===== config.mk =====
export PLATFORM = ihp-sg13g2
export DESIGN_NAME = shift_pipe
export DESIGN_NICKNAME = d
export VERILOG_FILES = /design/src/rtl/shift_pkg.sv /design/src/rtl/shift_core.sv /design/src/rtl/shift_pipe.sv
export SDC_FILE = /design/constraint.sdc
export NUM_CORES = 1
export LEC_CHECK = 0
export BUFFER_PORTS_ARGS = -buffer_cell sg13g2_buf_2
export CORE_UTILIZATION = 36
export CTS_BUF_LIST = sg13g2_buf_8
export CTS_CLUSTER_DIAMETER = 100
export CTS_CLUSTER_SIZE = 8
export DETAILED_ROUTE_END_ITERATION = 6
export GPL_TIMING_DRIVEN = 0
export SYNTH_ARGS = -nofsm -noshare
export SYNTH_HDL_FRONTEND = slang
export SYNTH_SLANG_ARGS = --single-unit
export TNS_END_PERCENT = 100

===== constraint.sdc =====
create_clock -name clk -period 2.6 [get_ports clk]
set_clock_uncertainty 0.15 [all_clocks]
set_input_delay 0.26 -clock clk [delete_from_list [all_inputs] [get_ports clk]]
set_output_delay 0.26 -clock clk [all_outputs]
set_load 0.005 [all_outputs]

===== src/rtl/shift_pkg.sv =====
// Shared types for the shift_pipe operand-2 shifter: shift-type codes and the
// decoded op carried from S1 into S2.
package shift_pkg;

    localparam logic [1:0] SH_LSL = 2'b00;
    localparam logic [1:0] SH_LSR = 2'b01;
    localparam logic [1:0] SH_ASR = 2'b10;
    localparam logic [1:0] SH_ROR = 2'b11;

    // Sized for the widest supported datapath; narrower instances zero-extend a.
    localparam int SHIFT_MAX_W = 128;
    // Wide enough to hold WIDTH+1, the "beyond width" marker for LSL/LSR.
    localparam int SHIFT_N_W   = 9;

    typedef struct packed {
        logic [SHIFT_MAX_W-1:0] a;
        logic [SHIFT_N_W-1:0]   n;
        logic [1:0]             sh_type;
        logic                   rrx;
        logic                   zero;
        logic                   carry;
    } shift_op_t;

endpackage


===== src/rtl/shift_core.sv =====
// Combinational WIDTH-bit shifter for one decoded op.
// SHIFT_PIPE_CARRY_EN compiles in the ARM carry-out; otherwise carry echoes op.carry.
module shift_core
    import shift_pkg::*;
#(
    parameter int WIDTH = 32
) (
    input  shift_op_t        op,
    output logic [WIDTH-1:0] y,
    output logic             carry
);

    localparam logic [SHIFT_N_W-1:0] W_N = SHIFT_N_W'(WIDTH);

    logic [WIDTH-1:0] a;
    logic [WIDTH-1:0] ror_y;

    assign a     = op.a[WIDTH-1:0];
    assign ror_y = (a >> op.n) | (a << (W_N - op.n));

    generate
        if (WIDTH < SHIFT_MAX_W) begin : g_hi
            logic unused_a_hi;
            assign unused_a_hi = ^op.a[SHIFT_MAX_W-1:WIDTH];
        end
    endgenerate

    // Shifts by >= WIDTH naturally yield 0 (or all-sign for ASR).
    always_comb begin
        y = a;
        if (op.zero) begin
            y = a;
        end else if (op.rrx) begin
            y = {op.carry, a[WIDTH-1:1]};
        end else begin
            case (op.sh_type)
                SH_LSL:  y = a << op.n;
                SH_LSR:  y = a >> op.n;
                SH_ASR:  y = $unsigned($signed(a) >>> op.n);
                default: y = ror_y;
            endcase
        end
    end

`ifdef SHIFT_PIPE_CARRY_EN
    logic [SHIFT_N_W-1:0] n_m1;
    logic [WIDTH-1:0]     lsl_pre;
    logic [WIDTH-1:0]     lsr_pre;

    // Shifting by n-1 leaves the last bit shifted out at the edge.
    assign n_m1    = op.n - SHIFT_N_W'(1);
    assign lsl_pre = a << n_m1;
    assign lsr_pre = a >> n_m1;

    always_comb begin
        carry = op.carry;
        if (op.zero) begin
            carry = op.carry;
        end else if (op.rrx) begin
            carry = a[0];
        end else begin
            case (op.sh_type)
                SH_LSL:  carry = (op.n <= W_N) ? lsl_pre[WIDTH-1] : 1'b0;
                SH_LSR:  carry = (op.n <= W_N) ? lsr_pre[0] : 1'b0;
                SH_ASR:  carry = (op.n < W_N) ? lsr_pre[0] : a[WIDTH-1];
                default: carry = ror_y[WIDTH-1];
            endcase
        end
    end
`else
    assign carry = op.carry;
`endif

endmodule


===== src/rtl/shift_pipe.sv =====
// Two-stage pipelined barrel shifter (LSL/LSR/ASR/ROR/RRX) with valid/ready on both ports.
// SHIFT_PIPE_CARRY_EN selects the ARM carry-out; otherwise out_carry is the op's in_carry.
module shift_pipe
    import shift_pkg::*;
#(
    parameter int WIDTH = 32,
    parameter int AMT_W = 8
) (
    input  logic             clk,
    input  logic             reset,
    input  logic             in_valid,
    output logic             in_ready,
    input  logic [WIDTH-1:0] in_a,
    input  logic [AMT_W-1:0] in_amt,
    input  logic [1:0]       in_type,
    input  logic             in_imm,
    input  logic             in_carry,
    output logic             out_valid,
    input  logic             out_ready,
    output logic [WIDTH-1:0] out_y,
    output logic             out_carry
);

    localparam int CMP_W = ((AMT_W > SHIFT_N_W) ? AMT_W : SHIFT_N_W) + 1;
    localparam int LOG_W = $clog2(WIDTH);

    shift_op_t        s1_op;
    shift_op_t        s1_next;
    logic             s1_valid;
    logic             s2_valid;
    logic             s2_load;
    logic             s1_adv;
    logic             in_fire;
    logic             amt_zero;
    logic [WIDTH-1:0] core_y;
    logic             core_carry;

    assign s2_load   = !s2_valid || out_ready;
    assign s1_adv    = s1_valid && s2_load;
    assign in_ready  = !s1_valid || s1_adv;
    assign in_fire   = in_valid && in_ready;
    assign out_valid = s2_valid;
    assign amt_zero  = (in_amt == '0);

    // Reduce the amount to what the shifter needs: ROR only cares about n mod WIDTH,
    // LSL/LSR/ASR collapse every amount beyond WIDTH onto WIDTH+1.
    always_comb begin
        s1_next         = '0;
        s1_next.a       = SHIFT_MAX_W'(in_a);
        s1_next.sh_type = in_type;
        s1_next.carry   = in_carry;
        s1_next.zero    = amt_zero && (!in_imm || in_type == SH_LSL);
        s1_next.rrx     = amt_zero && in_imm && in_type == SH_ROR;
        if (in_type == SH_ROR) begin
            s1_next.n = SHIFT_N_W'(in_amt[LOG_W-1:0]);
        end else if (amt_zero && in_imm) begin
            s1_next.n = SHIFT_N_W'(WIDTH);
        end else if (CMP_W'(in_amt) > CMP_W'(WIDTH)) begin
            s1_next.n = SHIFT_N_W'(WIDTH + 1);
        end else begin
            s1_next.n = SHIFT_N_W'(in_amt);
        end
    end

    always_ff @(posedge clk) begin
        if (reset) begin
            s1_valid <= 1'b0;
            s1_op    <= '0;
        end else begin
            if (in_ready) begin
                s1_valid <= in_valid;
            end
            if (in_fire) begin
                s1_op <= s1_next;
            end
        end
    end

    shift_core #(
        .WIDTH (WIDTH)
    ) u_core (
        .op    (s1_op),
        .y     (core_y),
        .carry (core_carry)
    );

    always_ff @(posedge clk) begin
        if (reset) begin
            s2_valid  <= 1'b0;
            out_y     <= '0;
            out_carry <= 1'b0;
        end else if (s2_load) begin
            s2_valid <= s1_valid;
            if (s1_valid) begin
                out_y     <= core_y;
                out_carry <= core_carry;
            end
        end
    end

endmodule


==> impl_metrics.csv, run 1 <==
group,metric,value,unit
outcome,status,"finished with violations",
outcome,violations,"fanout limit, setup timing",
floorplan,fp.coreArea,54000,sq um
clocking,cts_buffers,17,
detailed_routing,vias_per_cell,8.12,
power_and_ir_drop,vdd_drop_max,4.48,mV
timing,slew_viol_final,0,
floorplan,num_rows,61,
timing,finalHoldViolCount,0,
synthesis,syn_area,19800,sq um
synthesis,postSynthCellCount,1400,
synthesis,synth_compound_area_frac,0.183,
placement,gp_congestion,0.737,
detailed_routing,drc,0,
power_and_ir_drop,p_per_area,179,nW/um^2
detailed_routing,drtPass1Iterations,5,
synthesis,synth_comb_area_leader,"multiplexers",
detailed_routing,num_vias,14000,
critical_path,crit_arrival,2.55,ns
hold_path,hold_class,"in2reg",
timing,relSlewSlack,0.841,
placement,io_buffers,81,
final_layout,area_growth,15.1,%
floorplan,taps,0,
global_routing,grt_max_degree,17,
critical_path,ff2ff_setup_slack,-0.05,ns
floorplan,die_h,270,microns
timing,setup_slack,-0.0450,ns
synthesis,synth_flop_cell,"dfrbpq_1",
timing,max_freq,0.378,GHz
hold_path,holdCritStartpoint,"in_a[12]",
hold_path,hold_end,"s1_op[26]",
floorplan,die_area,72700,sq um
job,drv_cap,0,
detailed_routing,routedWlPerCell,48.3,microns
synthesis,synth_mux_area_frac,0.277,
detailed_routing,first_iter_violations,2318,
critical_path,crit_type,"reg2reg",
clocking,h-tree-depth,4,
clocking,cts.sinks,78,
global_routing,antenna_found_initial,0,
clocking,worstSkewPairLatency,0.25,ns
clocking,postCtsHoldBufs,0,
critical_path,crit_path_start_kind,"flip-flop",
timing,setup_tns,-0.0450,ns
floorplan,num_io_pins,83,
critical_path,end_kind,"flip-flop",
critical_path,cpMostUsedCell,"buf_4",
timing,rsz0062_at_grt,"false",
clocking,root_buffer,"buf_8",
global_routing,overflow,0,
synthesis,avgSynthCellArea,14.2,sq um
timing,timing.final.crit_share,1.02,
critical_path,crit_buf_inv,7,
final_layout,drive_gt1_frac,0.173,
power_and_ir_drop,leakagePower,2060,nW
final_layout,finalNetCount,1773,
critical_path,reg2reg_to,"out_y[28]",
timing,period_needed,2.65,ns
critical_path,path_max_fanout,8,
critical_path,reg2reg_from,"s1_op[5]",
global_routing,grt_use_total,0.147,
global_routing,grt_pass1_wl,114,mm
critical_path,reg2reg_depth,12,
hold_path,holdPathStages,3,
timing,worst_pin_slew,0.400,ns
floorplan,start_util,0.367,
timing,drv_fanout,1,
clocking,clkSlewWorstSetupHoldPaths,0.04,ns
clocking,cts_buffer_depth,2,
synthesis,ys_ff_latch,78,
critical_path,critPathTopFamily,"buffers and inverters",
synthesis,synth-simple-area-share,0.213,
final_layout,antennaDiodeCount,0,
critical_path,cp_slowest_cell,"a221oi_1",
placement,dpl.hpwl,69.4,mm
synthesis,yosys_warnings,1,
detailed_routing,ant_nets,0,
floorplan,die_x,270,microns
global_routing,grt_pass1_vias,13091,
critical_path,crit_chain,"buf_8 > buf_16 > buf_4 > buf_4 > buf_2 > buf_4 > buf_2 > mux2_1 > a22oi_1 > a21oi_1 > a22oi_1 > a221oi_1",
critical_path,slowest_delay,0.28,ns
detailed_routing,wl,83.4,mm
power_and_ir_drop,power.total,4.09,mW
timing,setup_violations,1,
clocking,cts_tree,"done",
final_layout,n_fill_cell,3432,
synthesis,yosysUniqueCellTypes,38,
critical_path,cp.required,2.50,ns
synthesis,synth_xor_area_frac,0.00293,
synthesis,synth-seq-area-share,0.193,
## routing by layer
metal,track usage,wire length [microns]
Metal2,0.292,28600
Metal3,0.231,34700
Metal4,0.0652,16600
Metal5,0.0103,3450
## report_power, final
part,total (mW),switching [mW],internal [mW]
Combinational,1.49,0.885,0.606
Clock,0.886,0.405,0.479
Sequential,1.72,0.0184,1.70
## registers in the layout, indices dropped and copies added, names as in the netlist
name	cells
out_carry	1
out_valid	1
out_y	32
s1_op	43
s1_valid	1
## layout make-up
class | count | area (sq um) | area share
Inverter | 42 | 238 | 0.0104
Timing Repair Buffer | 229 | 2000 | 0.0875
Clock inverter | 2 | 10.9 | 0.000477
Tie cell | 78 | 566 | 0.0248
Multi-Input combinational cell | 1064 | 13400 | 0.588
Buffer | 215 | 2360 | 0.104
Sequential cell | 78 | 3820 | 0.168
Clock buffer | 17 | 401 | 0.0176
## metrics by stage
step | instances | instance area (sq um) | setup slack, ns | hold slack [ns] | util
floorplan | 1477 | 20400 | 1.00 | 0.135 | -
global placement | 1558 | 21100 | 0.469 | 0.144 | 0.391
detailed placement | 1704 | 22200 | -0.840 | 0.151 | 0.411
CTS | 1723 | 22700 | -0.00150 | 0.0131 | 0.420
global route | 1725 | 22800 | 0.00478 | 0.00954 | 0.423
finish | 1725 | 22800 | -0.0450 | 0.0331 | 0.423
## repair_timing
item                       in CTS  in global routing
gates resized for setup        38                 18
setup buffers                   0                  2
setup endpoints to repair      32                 27
pin swaps                       2                  7
## Yosys cell counts (32+ instances only)
master | count | area (sq um)
inv_1 | 37 | 201
mux4_1 | 75 | 2860
buf_2 | 78 | 708
nand3_1 | 46 | 417
a22oi_1 | 47 | 510
nor2_1 | 84 | 610
buf_4 | 32 | 464
mux2_1 | 145 | 2630
a221oi_1 | 55 | 798
dfrbpq_1 | 78 | 3820
buf_1 | 82 | 595
nor3_1 | 32 | 290
a21oi_1 | 118 | 1070
nand2_1 | 181 | 1310
o21ai_1 | 105 | 953
## logic make-up after synthesis
| kind of cell | Yosys count |
|---|---|
| AND/OR/NAND/NOR | 492 |
| AO/OA/AOI/OAI | 348 |
| buffers and inverters | 257 |
| multiplexers | 220 |
| flip-flops | 78 |
| XOR/XNOR | 4 |
| other | 1 |
## placed cells by master, fill, tap and decap left out, types with 4 or more instances in the layout
| cell type | Yosys | routed |
|---|---|---|
| a21o_1 | 18 | 18 |
| a21oi_1 | 118 | 118 |
| a21oi_2 | 5 | 5 |
| a221oi_1 | 55 | 55 |
| a22oi_1 | 47 | 47 |
| and2_1 | 17 | 17 |
| buf_1 | 82 | 198 |
| buf_2 | 78 | 172 |
| buf_4 | 32 | 47 |
| buf_8 | 21 | 42 |
| dfrbpq_1 | 78 | 77 |
| inv_1 | 37 | 39 |
| inv_2 | 5 | 5 |
| mux2_1 | 145 | 145 |
| mux4_1 | 75 | 75 |
| nand2_1 | 181 | 181 |
| nand2b_1 | 30 | 30 |
| nand3_1 | 46 | 46 |
| nand4_1 | 23 | 23 |
| nor2_1 | 84 | 84 |
| nor2_2 | 6 | 6 |
| nor2b_1 | 21 | 21 |
| nor3_1 | 32 | 30 |
| nor3_2 | 10 | 12 |
| nor4_1 | 11 | 11 |
| o21ai_1 | 105 | 105 |
| or2_1 | 12 | 12 |
| or3_1 | 4 | 4 |
| tiehi | 1 | 78 |
| xnor2_1 | 4 | 4 |
## worst register-to-register path, stage by stage, from the launching register on
cell and delay, ns:
dfrbpq_1 0.20, buf_8 0.09, buf_16 0.07, buf_4 0.14, buf_4 0.15, buf_2 0.20, buf_4 0.18, buf_2 0.18
mux2_1 0.22, a22oi_1 0.13, a21oi_1 0.26, a22oi_1 0.23, a221oi_1 0.28
## worst max-delay path by stage
stage / startpoint / end / slack (ns) / depth (start not counted)
6_report: s1_op[5] / out_y[28] / -0.05 / 12
5_1_grt: s1_op[9] / out_y[23] / 0.005 / 10
4_1_cts: s1_op[6] / out_y[5] / -0.002 / 16
3_5_place_dp: s1_op[6] / out_y[5] / -0.84 / 16
3_3_place_gp: s1_op[6] / out_y[28] / 0.47 / 10
2_1_floorplan: s1_op[6] / out_y[16] / 1.00 / 10
Power figures use the tool's default switching activity.
==> inputs of run 2 (changes only) <==
--- a/config.mk
+++ b/config.mk
@@ -12,6 +12,7 @@
 export CTS_CLUSTER_SIZE = 8
 export DETAILED_ROUTE_END_ITERATION = 6
 export GPL_TIMING_DRIVEN = 0
+export SETUP_SLACK_MARGIN = 0.15
 export SYNTH_ARGS = -nofsm -noshare
 export SYNTH_HDL_FRONTEND = slang
 export SYNTH_SLANG_ARGS = --single-unit
==> run 2 against run 1 <==
Power rose by 0.35%. The flow finishes with violations (fanout limit). Sequential power hardly changed. Core utilization grew 0.22 points. Critical path depth up 3. Via count shrank 0.85%. Highest routed layer unchanged.
==> impl_metrics.csv, run 2 (same netlist as run 1, synthesis figures left out) <==
group,metric,value,unit
final_layout,final_cell_mix,"buf_1, nand2_1, buf_2",
clocking,worstSkewPairLatency,0.25,ns
detailed_routing,routedWlPerCell,48.2,microns
clocking,h-tree-depth,4,
critical_path,cp.required,2.58,ns
outcome,violations,"fanout limit",
global_routing,grt_max_degree,17,
clocking,cts.sinks,78,
critical_path,reg2reg_to,"out_y[30]",
floorplan,taps,0,
placement,place_ws,-0.840,ns
critical_path,cp_slowest_cell,"nand4_1",
detailed_routing,vias_per_cell,8.04,
outcome,status,"finished with violations",
final_layout,largest_reg_flops,43,
critical_path,crit_path_start_kind,"flip-flop",
power_and_ir_drop,power.internal,2.79,mW
clocking,cts_buffers,17,
critical_path,ff2ff_setup_slack,0.11,ns
timing,timing.final.crit_share,0.956,
detailed_routing,ant_nets,0,
power_and_ir_drop,p_sw_frac,0.320,
detailed_routing,drc,0,
job,drv_cap,0,
critical_path,crit_type,"reg2reg",
detailed_routing,metal2_length,28.5,mm
final_layout,final_cells,1726,
power_and_ir_drop,combPwrFrac,0.365,
global_routing,grt_pass1_vias,13126,
timing,relSlewSlack,0.841,
timing,rsz0062_at_grt,"true",
detailed_routing,num_vias,13881,
critical_path,end_kind,"flip-flop",
critical_path,cpMostUsedCell,"buf_4",
final_layout,top_register,"s1_op",
clocking,root_buffer,"buf_8",
final_layout,mostFrequentLayoutCell,"buf_1",
hold_path,holdPathStages,3,
critical_path,startpoint,"s1_op[7]",
clocking,cts_buffer_depth,2,
floorplan,num_io_pins,83,
final_layout,drive_gt1_frac,0.181,
power_and_ir_drop,vdd_drop_max,4.15,mV
detailed_routing,first_iter_violations,2219,
floorplan,fp.coreArea,54000,sq um
detailed_routing,drtPass1Iterations,6,
floorplan,die_h,270,microns
global_routing,grt_pass1_wl,114,mm
floorplan,start_util,0.367,
timing,slew_viol_final,0,
placement,gp_congestion,0.737,
clocking,clkSlewWorstSetupHoldPaths,0.05,ns
detailed_routing,wl_metal4,16.8,mm
timing,worst_pin_slew,0.399,ns
final_layout,antennaDiodeCount,0,
final_layout,finalNetCount,1774,
floorplan,die_x,270,microns
global_routing,antenna_found_initial,0,
timing,period_needed,2.49,ns
detailed_routing,wl,83.3,mm
critical_path,reg2reg_depth,15,
clocking,postCtsHoldBufs,0,
critical_path,path_max_fanout,8,
critical_path,crit_arrival,2.47,ns
global_routing,grt_use_total,0.147,
hold_path,hold_end,"s1_op[26]",
timing,finalHoldViolCount,0,
timing,max_freq,0.402,GHz
critical_path,slowest_delay,0.21,ns
global_routing,overflow,0,
final_layout,area_growth,15.7,%
critical_path,crit_buf_inv,10,
critical_path,critPathTopFamily,"buffers and inverters",
placement,dpl.hpwl,69.4,mm
power_and_ir_drop,leakagePower,2060,nW
final_layout,top_regs,"s1_op: 43 flops, out_y: 32 flops",
power_and_ir_drop,clkPwrFrac,0.217,
timing,drv_fanout,1,
clocking,cts_tree,"done",
hold_path,hold_class,"in2reg",
timing,setup_violations,0,
power_and_ir_drop,p_seq_frac,0.418,
critical_path,reg2reg_from,"s1_op[7]",
timing,setup_slack,0.113,ns
floorplan,die_area,72700,sq um
floorplan,num_rows,61,
critical_path,crit_chain,"buf_8 > buf_8 > buf_4 > inv_1 > buf_4 > buf_2 > buf_4 > buf_2 > buf_4 > buf_2 > mux4_1 > a22oi_1 > nand4_1 > o21ai_1 > o21ai_1",
placement,dp.cells,1704,
detailed_routing,route.metal3.wl,34.4,mm
power_and_ir_drop,switching_power,1.31,mW
hold_path,holdCritStartpoint,"in_a[12]",
placement,io_buffers,81,
power_and_ir_drop,p_per_area,179,nW/um^2
run 2: cell types whose count changed in the layout (fill, tap and decap cells not counted):
cell,change
buf_4,-1
buf_1,-12
buf_2,+8
buf_8,+6
a21oi_2,+1
a21oi_1,-1
mux2_1,-1
mux2_2,+1
run 2: area by class of cell:
| class | count | area [sq um] |
|---|---|---|
| buffer | 215 | 2370 |
| sequential | 78 | 3820 |
| clock inverter | 2 | 10.9 |
| fill | 3417 | 31100 |
| inverter | 42 | 238 |
| clock buffer | 17 | 401 |
| timing repair buffer | 230 | 2100 |
| multi-input combinational | 1064 | 13400 |
| tie | 78 | 566 |
run 2: worst register-to-register path: stages (launching register included):
cell      delay (ns)
dfrbpq_1        0.18
buf_8           0.08
buf_8           0.08
buf_4           0.10
inv_1           0.06
buf_4           0.12
buf_2           0.19
buf_4           0.16
buf_2           0.18
buf_4           0.16
buf_2           0.16
mux4_1          0.18
a22oi_1         0.17
nand4_1         0.21
o21ai_1         0.14
o21ai_1         0.07
run 2: layer usage:
layer,part of all wire,vias to the layer above,GRT usage
Metal5,0.042,-,0.0100
Metal3,0.41,1594,0.231
Metal4,0.20,325,0.0655
Metal1,-,5768,-
Metal2,0.34,6194,0.292
run 2: timing repair:
action,in CTS,in global routing
setup buffers,1,2
endpoints found under the setup margin,33,25
hold endpoints to repair,0,0
resized for setup,53,28
pin swaps,7,10
run 2: power by group through the flow:
stage | combinational [mW] | sequential, mW | clock (mW)
after global routing | 1.53 | 1.72 | 0.946
after detailed placement | 1.39 | 1.73 | 0
after global placement | 1.31 | 1.73 | 0
after CTS | 1.41 | 1.72 | 0.904
final | 1.50 | 1.72 | 0.893
after floorplan | 0.901 | 1.73 | 0
run 2: worst max-delay path by stage:
stage | end | slack, ns | depth (start not counted)
floorplan | out_y[16] | 1.00 | 10
global placement | out_y[28] | 0.47 | 10
detailed placement | out_y[5] | -0.84 | 16
CTS | out_y[9] | 0.16 | 12
global route | out_y[20] | 0.11 | 16
finish | out_y[30] | 0.11 | 15
run 2: stage by stage:
stage	setup TNS [ns]	power (mW)	hold slack, ns	util	instance area (sq um)
after global placement	0	3.04	0.144	0.391	21100
after floorplan	0	2.63	0.135	-	20400
after detailed placement	-19.37	3.13	0.151	0.411	22200
after CTS	0	4.03	0.0131	0.422	22800
final	0	4.11	0.0307	0.425	22900
after global routing	0	4.20	0.00962	0.425	22900
==> inputs of run 3 (changes only) <==
--- a/config.mk
+++ b/config.mk
@@ -12,7 +12,7 @@
 export CTS_CLUSTER_SIZE = 8
 export DETAILED_ROUTE_END_ITERATION = 6
 export GPL_TIMING_DRIVEN = 0
-export SETUP_SLACK_MARGIN = 0.15
+export SETUP_SLACK_MARGIN = 0.1
 export SYNTH_ARGS = -nofsm -noshare
 export SYNTH_HDL_FRONTEND = slang
 export SYNTH_SLANG_ARGS = --single-unit
==> run 3 against run 2 <==
The flow still finishes with violations (fanout limit). Core utilization decreased by 0.11 points. Sequential power about the same. Non-clock buffer count unchanged. Sequential share of layout area about the same. Flip-flop and latch count unchanged. Critical endpoint is now out_y[20]. Largest cell class unchanged. Highest routed layer unchanged.
==> impl_metrics.csv, run 3 (same netlist as run 1, synthesis figures left out) <==
group,metric,value,unit
critical_path,path_max_fanout,8,
clocking,cts_tree,"done",
power_and_ir_drop,leakagePower,2060,nW
placement,place_ws,-0.840,ns
detailed_routing,ant_nets,0,
critical_path,crit_arrival,2.46,ns
clocking,clkSlewWorstSetupHoldPaths,0.04,ns
placement,dpl.hpwl,69.4,mm
clocking,cts_buffers,17,
critical_path,crit_path_start_kind,"flip-flop",
floorplan,die_area,72700,sq um
power_and_ir_drop,p_sw_frac,0.319,
detailed_routing,num_vias,13941,
detailed_routing,routedWlPerCell,48.2,microns
power_and_ir_drop,p_seq_frac,0.419,
clocking,h-tree-depth,4,
power_and_ir_drop,p_per_area,179,nW/um^2
final_layout,area_growth,15.4,%
final_layout,top_register,"s1_op",
final_layout,finalNetCount,1774,
timing,slew_viol_final,0,
clocking,cts.sinks,78,
final_layout,utilization,0.424,
floorplan,start_util,0.367,
timing,setup_violations,0,
critical_path,end_kind,"flip-flop",
floorplan,num_rows,61,
floorplan,taps,0,
floorplan,die_x,270,microns
placement,io_buffers,81,
power_and_ir_drop,clkPwrFrac,0.216,
job,drv_cap,0,
final_layout,largest_reg_flops,43,
power_and_ir_drop,vdd_drop_max,4.47,mV
final_layout,final_cell_mix,"buf_1, nand2_1, buf_2",
final_layout,antennaDiodeCount,0,
detailed_routing,vias_per_cell,8.08,
final_layout,drive_gt1_frac,0.177,
critical_path,reg2reg_from,"s1_op[5]",
power_and_ir_drop,combPwrFrac,0.365,
timing,drv_fanout,1,
timing,max_freq,0.397,GHz
final_layout,n_fill_cell,3423,
final_layout,mostFrequentLayoutCell,"buf_1",
hold_path,hold_class,"in2reg",
detailed_routing,wl,83.2,mm
critical_path,slowest_delay,0.39,ns
detailed_routing,drtPass1Iterations,6,
detailed_routing,drc,0,
detailed_routing,top_layer_used,"Metal5",
clocking,cts_buffer_depth,2,
global_routing,grt_max_degree,17,
hold_path,holdCritStartpoint,"in_a[12]",
critical_path,cp.required,2.54,ns
critical_path,crit_buf_inv,6,
power_and_ir_drop,power.internal,2.79,mW
timing,timing.final.crit_share,0.969,
timing,worst_pin_slew,0.394,ns
power_and_ir_drop,switching_power,1.31,mW
outcome,violations,"fanout limit",
critical_path,cp_slowest_cell,"nand4_1",
timing,finalHoldViolCount,0,
global_routing,grt_use_total,0.147,
outcome,status,"finished with violations",
final_layout,top_regs,"s1_op: 43 flops, out_y: 32 flops",
global_routing,grt_pass1_wl,114,mm
clocking,worstSkewPairLatency,0.25,ns
global_routing,grt_pass1_vias,13083,
floorplan,fp.coreArea,54000,sq um
detailed_routing,route.metal3.wl,34.6,mm
final_layout,final_area,22900,sq um
clocking,root_buffer,"buf_8",
placement,gp_congestion,0.737,
timing,setup_slack,0.0812,ns
critical_path,startpoint,"s1_op[5]",
critical_path,critPathTopFamily,"buffers and inverters",
timing,relSlewSlack,0.843,
global_routing,antenna_found_initial,0,
detailed_routing,metal2_length,28.1,mm
floorplan,num_io_pins,83,
global_routing,overflow,0,
timing,period_needed,2.52,ns
detailed_routing,wl_metal4,17.1,mm
detailed_routing,first_iter_violations,2355,
floorplan,die_h,270,microns
timing,rsz0062_at_grt,"true",
critical_path,crit_chain,"buf_8 > buf_16 > buf_4 > buf_4 > buf_1 > mux4_1 > inv_1 > o21ai_1 > nand4_1 > nand3_1 > a221oi_1 > a221oi_1",
placement,placed_area,22200,sq um
critical_path,crit_type,"reg2reg",
-- run 3: worst paths after layout --
| path | depth (start not counted) | end | slack, ns |
|---|---|---|---|
| hold / removal | 3 | s1_op[26] | 0.03 |
| setup reg to reg | 12 | out_y[20] | 0.08 |
| hold reg to reg | 2 | out_carry | 0.16 |
| setup / recovery | 12 | out_y[20] | 0.08 |
-- run 3: per-stage QoR --
step / TNS, ns / power, mW / hold slack, ns / instances
floorplan: 0 / 2.63 / 0.135 / 1477
global placement: 0 / 3.04 / 0.144 / 1558
detailed placement: -19.37 / 3.13 / 0.151 / 1704
CTS: 0 / 4.03 / 0.0131 / 1723
global route: 0 / 4.19 / 0.0105 / 1726
finish: 0 / 4.10 / 0.0340 / 1726
-- run 3: final cells by class --
cell class	instances	area, sq um	share of cell area
multi-input cells	1064	13400	0.587
flip-flops and latches	78	3820	0.167
plain buffers	215	2360	0.103
repair buffers	230	2050	0.0897
tie cells	78	566	0.0247
clock buffers	17	401	0.0175
inverters	42	238	0.0104
clock inverters	2	10.9	0.000476
-- run 3: power by group through the flow --
| stage | sequential, mW | clock, mW | combinational, mW |
|---|---|---|---|
| 5_1_grt | 1.72 | 0.946 | 1.53 |
| 3_3_place_gp | 1.73 | 0 | 1.31 |
| 3_5_place_dp | 1.73 | 0 | 1.39 |
| 2_1_floorplan | 1.73 | 0 | 0.901 |
| 4_1_cts | 1.72 | 0.904 | 1.40 |
| 6_report | 1.72 | 0.885 | 1.50 |
-- run 3: worst reg2reg max path, stage delays in order (launching register included) --
cell,delay [ns]
dfrbpq_1,0.19
buf_8,0.09
buf_16,0.07
buf_4,0.13
buf_4,0.14
buf_1,0.28
mux4_1,0.21
inv_1,0.05
o21ai_1,0.28
nand4_1,0.39
nand3_1,0.11
a221oi_1,0.06
a221oi_1,0.21
-- run 3: timing repair --
item | in CTS | in global routing
endpoints found under the hold margin | 0 | 0
endpoints found under the setup margin | 33 | 26
resized for setup | 47 | 22
pin swaps | 4 | 11
setup buffers | 0 | 3
hold buffers | 0 | 0
-- run 3: layer usage --
| layer | vias to the layer above | track usage |
|---|---|---|
| Metal4 | 314 | 0.0647 |
| Metal5 | - | 0.00939 |
| Metal3 | 1585 | 0.232 |
| Metal2 | 6278 | 0.292 |
| Metal1 | 5764 | - |
